`src/rtl/mem_port_arbiter.sv`:
```
// Shares one single-port memory between the core (port 0, priority) and the loader (port 1).
// One transaction at a time: IDLE sample, LAT ACCESS cycles, one DONE cycle with a per-port done pulse.
module mem_port_arbiter #(
   parameter int ADDR_W     = 8,
   parameter int DATA_W     = 16,
   parameter int LAT        = 2,
   parameter int MAX_STREAK = 4
) (
   input  logic              clk,
   input  logic              rst,
   input  logic              req0,
   input  logic              we0,
   input  logic [ADDR_W-1:0] addr0,
   input  logic [DATA_W-1:0] wdata0,
   output logic              done0,
   input  logic              req1,
   input  logic              we1,
   input  logic [ADDR_W-1:0] addr1,
   input  logic [DATA_W-1:0] wdata1,
   output logic              done1,
   output logic [DATA_W-1:0] rdata,
   output logic              busy,
   output logic              mem_en,
   output logic              mem_we,
   output logic [ADDR_W-1:0] mem_addr,
   output logic [DATA_W-1:0] mem_wdata,
   input  logic [DATA_W-1:0] mem_rdata
);

   localparam int CNT_W = (LAT > 1) ? $clog2(LAT) : 1;
   localparam int STK_W = $clog2(MAX_STREAK + 1);
   localparam logic [CNT_W-1:0] LAST_CNT = CNT_W'(LAT - 1);
   localparam logic [STK_W-1:0] STK_MAX  = STK_W'(MAX_STREAK);

   typedef enum logic [1:0] {IDLE, ACCESS, DONE} state_t;

   state_t            state;
   logic              owner;
   logic              we_q;
   logic [CNT_W-1:0]  lat_cnt;
   logic [STK_W-1:0]  streak;

   logic              grant1;
   logic              win_we;
   logic [ADDR_W-1:0] win_addr;
   logic [DATA_W-1:0] win_wdata;

   // Loader wins when alone, or when the core has used up its streak while the loader waited.
   assign grant1    = req1 && (!req0 || streak == STK_MAX);
   assign win_we    = grant1 ? we1    : we0;
   assign win_addr  = grant1 ? addr1  : addr0;
   assign win_wdata = grant1 ? wdata1 : wdata0;

   always_ff @(posedge clk) begin
      if (rst) begin
         state     <= IDLE;
         owner     <= 1'b0;
         we_q      <= 1'b0;
         lat_cnt   <= '0;
         streak    <= '0;
         done0     <= 1'b0;
         done1     <= 1'b0;
         rdata     <= '0;
         busy      <= 1'b0;
         mem_en    <= 1'b0;
         mem_we    <= 1'b0;
         mem_addr  <= '0;
         mem_wdata <= '0;
      end else begin
         case (state)
            IDLE: begin
               if (!req1 || grant1)
                  streak <= '0;
               else if (streak != STK_MAX)
                  streak <= streak + STK_W'(1);
               if (req0 || req1) begin
                  owner     <= grant1;
                  we_q      <= win_we;
                  mem_addr  <= win_addr;
                  mem_wdata <= win_wdata;
                  mem_en    <= 1'b1;
                  mem_we    <= win_we;
                  busy      <= 1'b1;
                  lat_cnt   <= '0;
                  state     <= ACCESS;
               end
            end
            ACCESS: begin
               // Write strobe lives for the first access cycle only.
               mem_we  <= 1'b0;
               lat_cnt <= lat_cnt + CNT_W'(1);
               if (lat_cnt == LAST_CNT) begin
                  if (!we_q)
                     rdata <= mem_rdata;
                  mem_en <= 1'b0;
                  done0  <= ~owner;
                  done1  <= owner;
                  state  <= DONE;
               end
            end
            DONE: begin
               done0 <= 1'b0;
               done1 <= 1'b0;
               busy  <= 1'b0;
               state <= IDLE;
            end
            default: state <= IDLE;
         endcase
      end
   end

endmodule

```
`config.mk`:
```
export PLATFORM = asap7
export DESIGN_NAME = mem_port_arbiter
export DESIGN_NICKNAME = d
export VERILOG_FILES = /design/src/rtl/mem_port_arbiter.sv
export SDC_FILE = /design/constraint.sdc
export NUM_CORES = 1
export LEC_CHECK = 0
export BUFFER_PORTS_ARGS = -buffer_cell BUFx2_ASAP7_75t_R
export CAP_MARGIN = 30
export CORE_ASPECT_RATIO = 1.1
export CORE_MARGIN = 1.2
export CORE_UTILIZATION = 49
export CORNER = BC
export DETAILED_ROUTE_END_ITERATION = 10
export PLACE_DENSITY_LB_ADDON = 0.3
export SYNTH_ARGS = -nofsm -noshare
export SYNTH_HDL_FRONTEND = slang
export SYNTH_SLANG_ARGS = --single-unit
```
`constraint.sdc`:
```
# times in ps, capacitances in fF
create_clock -name clk -period 210 [get_ports clk]
set_input_delay 21 -clock clk [delete_from_list [all_inputs] [get_ports clk]]
set_output_delay 21 -clock clk [all_outputs]
set_load 2 [all_outputs]
```
==> results of run 1 <==
power by group through the flow:
stage / Clock (W) / Combinational, W / Sequential, W
final: 0.000188 / 0.000270 / 0.000438
after global routing: 0.000199 / 0.000282 / 0.000439
after CTS: 0.000191 / 0.000271 / 0.000438
after detailed placement: 0 / 0.000262 / 0.000452
after global placement: 0 / 0.000260 / 0.000452
after floorplan: 0 / 0.000190 / 0.000450
through the flow:
step           std cells  hold slack, ps  power [W]  setup WS, ps  area (um2)
2_1_floorplan        312            15.7   0.000640          37.0        38.5
3_3_place_gp         478            35.0   0.000712          31.6        47.9
3_5_place_dp         478            34.8   0.000714          29.2        47.9
4_1_cts              504            1.06   0.000899          29.6        49.9
5_1_grt              504           0.202   0.000920          24.0        49.9
6_report             504            1.94   0.000895          25.0        49.9
final timing paths:
path         slack, ps  endpoint  cells past startpoint      from
min reg2reg         50      busy                      2      busy
max reg2reg         25  rdata[2]                      5  state[1]
min                  2    mem_we                      3       we0
max                 25  rdata[2]                      5  state[1]
placed cells by master, fill, tap and decap left out:
cell and n:
BUFx2 138, OR3x1 1, OR4x2 1, INVx3 1, OA21x2 30, AO221x1 2, AO32x1 1, NAND2x1 19
BUFx3 4, BUFx6f 4, AND4x1 1, DFFHQNx1 53, INVx2 1, NOR2x1 3, AOI22x1 2, OR2x2 26
OAI22x1 2, NAND2x2 2, AOI21x1 2, AND3x1 2, AND2x2 8, OR4x1 25, AND2x4 2, OAI21x1 1
AND5x1 2, OA211x2 43, OR2x6 1, AO21x1 5, BUFx12 1, INVx1 55
area by class of cell:
cell class	instances	area [um2]
Timing Repair Buffer	141	10.6
Clock inverter	1	0.0729
Fill cell	413	24.7
Sequential cell	53	15.5
Inverter	56	2.46
Multi-Input combinational cell	181	18.8
Tap cell	66	1.92
Clock buffer	6	0.598
per-layer routing:
metal,global-route usage [%],up-vias,share of wire (%)
M7,0,-,0
M6,0,0,0
M5,3.20,0,5.0
M4,5.01,48,12
M3,15.2,211,43
M2,18.5,1620,40
M1,-,1312,-
sequential cells by signal (all words and copies together), names as in the netlist:
signal and flops:
mem_wdata 16, done1 1, mem_addr 8, mem_we 1, rdata 16, mem_en 1
lat_cnt 1, streak 3, busy 1, state 2, we_q 1, owner 1
done0 1
worst reg2reg max path, stage delays in order (launching register included):
cell,delay [ps]
DFFHQNx1,61
INVx2,18
OR4x2,35
BUFx6f,21
NAND2x1,22
OA211x2,21
kinds of logic after synthesis:
group / Yosys count
buf+inv: 78
flops: 53
compound gates: 88
simple gates: 93
==> impl_metrics.py, run 1 <==
metrics = {
    "status": {
        "status": "finished clean",
    },
    "detailed_routing": {
        "drt_wl_total_um": 901,
        "dr.pass1.iters": 2,
        "drtIter0Drc": 45,
        "drt-m2-wl_um": 359,
        "m3WireLength_um": 385,
        "wl_per_cell_um": 1.79,
        "drc": 0,
        "ant_nets": 0,
        "post_drt_via_cell_ratio": 6.33,
        "dr_total_vias": 3191,
        "routed-wl-m4_um": 110,
    },
    "synthesis": {
        "syn_inst": 312,
        "synthSimpleGateAreaFrac_pct": 23.2,
        "yosysWarnings": 1,
        "synth-seq-area-share_pct": 40.1,
        "netlist_top_cells_area": "DFFHQNx1, OA211x2, OA21x2",
        "synthAdderAreaFrac_pct": 0,
        "synth_cell_types": 28,
        "synth_area_um2": 38.5,
        "async_flop_share_pct": 0,
        "synthXorXnorAreaFrac_pct": 0,
        "synth_flop_cell": "DFFHQNx1",
        "synth_common_cells": "INVx1, DFFHQNx1, OA211x2, OA21x2, OR2x2",
        "synth_area_per_cell_um2": 0.123,
        "synth_top_area_share_pct": 40.1,
        "yosys_register_bits": 53,
        "syn-num-nets": 382,
        "synth_compound_area_share_pct": 25.6,
        "synth_comb_area_leader": "compound AO/OA/AOI/OAI gates",
        "synth_top_area_cell": "DFFHQNx1",
        "yosysMostFrequentCell": "INVx1",
    },
    "power": {
        "pwr-share-seq_pct": 48.9,
        "ir_worst_vdd_v": 0.00409,
        "p_switching_w": 0.000257,
        "swShare_pct": 28.7,
        "power.density_nw_per_um2": 17900,
        "leakagePower_nw": 31.5,
        "clockPowerShare_pct": 21.0,
        "pwr-share-comb_pct": 30.1,
        "p_int_w": 0.000639,
    },
    "die": {
        "rows": 33,
        "design.die.area_um2": 127,
        "fp.dieW_um": 10.9,
        "core_area_um2": 74.6,
        "start_util_pct": 51.6,
        "die_h_um": 11.7,
        "pin_count": 115,
    },
    "sta": {
        "rsz0062_at_grt": "no",
        "finalCritPeriodShare_pct": 88.1,
        "skew_ps": 6.07,
        "slew_violations": 0,
        "tns_ps": 0,
        "tightest_slew_ps": 70.6,
        "relSlewSlack_pct": 77.9,
        "max_freq_mhz": 5400,
        "setup_violations": 0,
        "hold_viol": 0,
        "layout_min_cycle_time_ps": 185,
    },
    "clock_network": {
        "cts_buffer_depth": 2,
        "clockRootBuffer": "BUFx2",
        "holdBufCountCts": 19,
        "clk_pin_slew_ps": 35,
        "worstSkewPairLatency_ps": 44,
        "cts_sinks": 53,
        "postCtsResizedCells": 0,
        "cts_made_buffers": 5,
        "cts_setup_buffers": 0,
        "tritoncts": "built",
        "htreeDepth": 2,
    },
    "setup_path": {
        "path_buf_inv": 2,
        "endpoint_kind": "flop",
        "path_delay_family": "flip-flops",
        "crit_path_start_kind": "flop",
        "path_cells": "INVx2, OR4x2, BUFx6f, NAND2x1, OA211x2",
        "slowest_delay_ps": 61,
        "worstSetupPathType": "flop to flop",
        "cp_slowest_cell": "DFFHQNx1",
        "crit_arrival_ps": 219,
        "critPathMaxFanout": 32,
        "crit_required_ps": 244,
    },
    "global_routing": {
        "grt_max_degree": 33,
        "grt_pass1_wl_um": 1440,
        "grt_pass1_vias": 3173,
        "grtUsageTotal_pct": 8.49,
        "globalRouteOverflowTotal": 0,
    },
    "layout": {
        "diodes": 0,
        "drive_gt1_share_pct": 59.8,
        "area_growth_pct": 29.6,
        "final_core_util_pct": 66.9,
        "final_nets": 508,
    },
    "min_path": {
        "hp-class": "input port to flop",
    },
    "place": {
        "gp_congestion": 0.521,
        "hpwl_um": 647,
        "io_buffers": 114,
    },
    "run": {
        "cap_violations": 0,
    },
}
No activity file was read; power rests on OpenSTA's default activity.
==> run 2, diff against run 1 <==
Settings changed: RECOVER_POWER from default to 100.
==> impl_metrics.py, run 2 (same netlist as run 1, synthesis figures left out) <==
metrics = {
    "sta": {
        "slew_violations": 0,
        "setup_violations": 0,
        "relSlewSlack_pct": 74.9,
        "max_freq_mhz": 5140,
        "layout_min_cycle_time_ps": 195,
        "fin_hold_ws_ps": 1.94,
        "hold_viol": 0,
        "tightest_slew_ps": 80.4,
        "finalCritPeriodShare_pct": 92.7,
        "tns_ps": 0,
        "skew_ps": 6.08,
        "rsz0062_at_grt": "no",
        "worst_slack_ps": 15.4,
    },
    "place": {
        "hpwl_um": 647,
        "io_buffers": 114,
        "dp_slack_ps": 29.2,
        "gp_congestion": 0.521,
        "place_area_um2": 47.9,
    },
    "setup_path": {
        "worstSetupPathType": "flop to flop",
        "crit_path_start_kind": "flop",
        "endpoint_kind": "flop",
        "crit_arrival_ps": 231,
        "crit_required_ps": 246,
        "critPathMaxFanout": 27,
    },
    "die": {
        "design.die.area_um2": 127,
        "start_util_pct": 51.6,
        "die_h_um": 11.7,
        "rows": 33,
        "pin_count": 115,
        "fp.dieW_um": 10.9,
        "core_area_um2": 74.6,
    },
    "layout": {
        "top_regs": "mem_wdata: 16 flops, rdata: 16 flops, mem_addr: 8 flops",
        "regArea_um2": 15.5,
        "final_common_cell": "BUFx2",
        "diodes": 0,
        "drive_gt1_share_pct": 59.6,
        "final_nets": 508,
        "multi_input_area_um2": 18.7,
        "area_growth_pct": 29.3,
        "postLayoutCellArea_um2": 49.8,
        "final_cell_mix": "BUFx2, INVx1, DFFHQNx1",
        "fillers": 415,
    },
    "run": {
        "cap_violations": 0,
    },
    "global_routing": {
        "grt_max_degree": 33,
        "grt_pass1_vias": 3173,
        "grtUsageTotal_pct": 8.49,
        "globalRouteOverflowTotal": 0,
        "grt_pass1_wl_um": 1440,
    },
    "clock_network": {
        "cts_setup_buffers": 0,
        "cts_made_buffers": 5,
        "tritoncts": "built",
        "cts_sinks": 53,
        "holdBufCountCts": 19,
        "postCtsResizedCells": 0,
        "clk_pin_slew_ps": 35,
        "cts_buffer_depth": 2,
        "worstSkewPairLatency_ps": 44,
        "clockRootBuffer": "BUFx2",
        "htreeDepth": 2,
    },
    "min_path": {
        "hp-class": "input port to flop",
    },
    "detailed_routing": {
        "post_drt_via_cell_ratio": 6.32,
        "ant_nets": 0,
        "dr_total_vias": 3184,
        "wl_per_cell_um": 1.79,
        "dr.pass1.iters": 2,
        "drtIter0Drc": 49,
        "drc": 0,
        "drt_wl_total_um": 900,
    },
    "power": {
        "ir_worst_vdd_v": 0.00409,
        "leakagePower_nw": 31.2,
        "total_power_w": 0.000893,
        "power.density_nw_per_um2": 17900,
    },
    "status": {
        "status": "finished clean",
    },
}
[run 2: layer usage]
| metal | global-route usage, % | wire length (um) | up-vias |
|---|---|---|---|
| M1 | - | - | 1312 |
| M4 | 5.01 | 110 | 48 |
| M7 | 0 | 0 | - |
| M6 | 0 | 0 | 0 |
| M3 | 15.2 | 383 | 211 |
| M5 | 3.20 | 45 | 0 |
| M2 | 18.5 | 360 | 1613 |
[run 2: through the flow]
stage	instances	utilization (%)
after global placement	478	64.2
after global routing	504	66.7
after floorplan	312	-
final	504	66.7
after detailed placement	478	64.2
after CTS	504	66.9
[run 2: final timing paths]
kind	depth (start not counted)	end	start	slack [ps]
worst max register to register	4	mem_we	state[1]	15
worst max-delay path	4	mem_we	state[1]	15
worst min register to register	2	mem_en	mem_en	49
worst min-delay path	3	mem_we	we0	2
[run 2: worst max-delay path, cell delays in order (launching register included)]
cell and delay, ps:
DFFHQNx1 57, AND2x2 28, AND2x2 42, AND5x1 36
AO221x1 16
[run 2: cell type report]
class | count | area share (%)
flip-flops and latches | 53 | 31.0
well taps | 66 | 3.87
clock inverters | 1 | 0.146
multi-input cells | 181 | 37.5
clock buffers | 6 | 1.20
repair buffers | 141 | 21.3
inverters | 56 | 4.92
[run 2: report_power, final]
group	switching (W)	internal, W	leakage (nW)
registers	0.0000137	0.000423	8.58
clock network	0.000120	0.0000680	0.495
logic	0.000122	0.000145	22.1
==> run 3, diff against run 2 <==
Settings changed: CORE_MARGIN 1.2 to default, GPL_TIMING_DRIVEN from default to 0.
==> impl_metrics.py, run 3 (same netlist as run 1, synthesis figures left out) <==
metrics = {
    "status": {
        "status": "finished clean",
    },
    "clock_network": {
        "clk_pin_slew_ps": 34,
        "tritoncts": "built",
        "htreeDepth": 2,
        "cts_buffer_depth": 2,
        "cts_setup_buffers": 0,
        "clockRootBuffer": "BUFx2",
        "cts_made_buffers": 5,
        "worstSkewPairLatency_ps": 43,
        "cts_sinks": 53,
    },
    "sta": {
        "hold_viol": 0,
        "setup_violations": 0,
        "skew_ps": 4.13,
        "max_freq_mhz": 5170,
        "layout_min_cycle_time_ps": 193,
        "relSlewSlack_pct": 84.9,
        "tns_ps": 0,
        "slew_violations": 0,
        "rsz0062_at_grt": "no",
        "finalCritPeriodShare_pct": 92.1,
        "worst_slack_ps": 16.7,
        "tightest_slew_ps": 48.3,
    },
    "detailed_routing": {
        "topRoutingLayerUsed": "M5",
        "post_drt_via_cell_ratio": 6.30,
        "drt-m2-wl_um": 329,
        "m3WireLength_um": 400,
        "dr.pass1.iters": 2,
        "wl_per_cell_um": 1.71,
        "dr_total_vias": 3271,
        "drt_wl_total_um": 888,
        "drc": 0,
        "ant_nets": 0,
        "drtIter0Drc": 68,
        "routed-wl-m4_um": 114,
    },
    "die": {
        "design.die.area_um2": 118,
        "core_area_um2": 77.3,
        "start_util_pct": 49.8,
        "pin_count": 115,
        "fp.dieW_um": 10.5,
        "rows": 34,
        "die_h_um": 11.3,
    },
    "layout": {
        "stdcell_count": 519,
        "final_common_cell": "BUFx2",
        "top_regs": "mem_wdata: 16 flops, rdata: 16 flops, mem_addr: 8 flops",
        "postLayoutCellArea_um2": 50.8,
        "fillers": 441,
        "area_growth_pct": 32.0,
        "final_nets": 521,
        "final_cell_mix": "BUFx2, INVx1, DFFHQNx1",
        "diodes": 0,
        "drive_gt1_share_pct": 60.5,
    },
    "place": {
        "hpwl_um": 669,
        "placed_cells": 494,
        "io_buffers": 114,
        "dp_slack_ps": 26.5,
        "gp_congestion": 0.525,
        "place_area_um2": 48.8,
    },
    "setup_path": {
        "crit_path_start_kind": "flop",
        "crit_required_ps": 244,
        "cp_slowest_cell": "DFFHQNx1",
        "worstSetupPathType": "flop to flop",
        "slowest_delay_ps": 60,
        "endpoint_kind": "flop",
        "critPathMaxFanout": 10,
        "crit_arrival_ps": 227,
        "path_cells": "AND2x2, NAND2x1, BUFx2, OR2x2, OA211x2",
    },
    "global_routing": {
        "grt_pass1_wl_um": 1440,
        "grtUsageTotal_pct": 9.38,
        "globalRouteOverflowTotal": 0,
        "grt_max_degree": 16,
        "grt_pass1_vias": 3203,
    },
    "power": {
        "clockPowerShare_pct": 24.3,
        "pwr-share-seq_pct": 46.6,
        "ir_worst_vdd_v": 0.00575,
        "power.density_nw_per_um2": 18500,
        "p_switching_w": 0.000259,
        "pwr-share-comb_pct": 29.0,
        "swShare_pct": 27.6,
        "p_int_w": 0.000680,
        "leakagePower_nw": 31.9,
    },
    "run": {
        "cap_violations": 0,
    },
    "min_path": {
        "hp-class": "input port to flop",
    },
}
==> run 3: layout make-up <==
cell class	count	area (um2)	share of cell area (%)
Buffer	22	1.75	3.44
Clock buffer	7	0.919	1.81
Inverter	56	2.46	4.85
Multi-Input combinational cell	181	18.6	36.7
Sequential cell	53	15.5	30.4
Tap cell	68	1.98	3.90
Timing Repair Buffer	132	9.62	18.9
==> run 3: power by group through the flow <==
stage	logic (W)	clock network, W	registers [W]
after floorplan	0.000190	0	0.000450
after global placement	0.000267	0	0.000451
after detailed placement	0.000268	0	0.000452
after CTS	0.000276	0.000230	0.000438
after global routing	0.000285	0.000238	0.000439
final	0.000273	0.000228	0.000437
==> run 3: final timing paths <==
path	slack [ps]	from	to	depth (start not counted)
setup / recovery	17	state[1]	mem_addr[7]	5
hold / removal	3	we0	mem_we	3
setup reg to reg	17	state[1]	mem_addr[7]	5
hold reg to reg	48	mem_en	mem_en	2
==> run 3: layer usage <==
layer	global-route usage, %	up-vias
M7	0	-
M6	0	0
M5	3.36	0
M4	5.17	48
M3	18.0	209
M2	19.6	1676
M1	-	1338
==> run 3: through the flow <==
| step | power [W] | hold slack, ps | utilization [%] |
|---|---|---|---|
| 6_report | 0.000939 | 2.74 | 65.7 |
| 5_1_grt | 0.000963 | 1.53 | 65.7 |
| 2_1_floorplan | 0.000640 | 15.7 | - |
| 4_1_cts | 0.000944 | 2.01 | 66.0 |
| 3_3_place_gp | 0.000718 | 34.2 | 63.1 |
| 3_5_place_dp | 0.000719 | 34.4 | 63.1 |
==> run 3: worst max-delay path: cells and delay by family (launching register included) <==
family / cells / cell delay [ps]
compound gates: 1 / 18
buf+inv: 1 / 32
flops: 1 / 60
simple gates: 3 / 74
==> run 3: what timing repair did <==
action,4_1_cts,5_1_grt
resized for setup,0,0
hold endpoints to repair,20,0
hold buffers,18,0
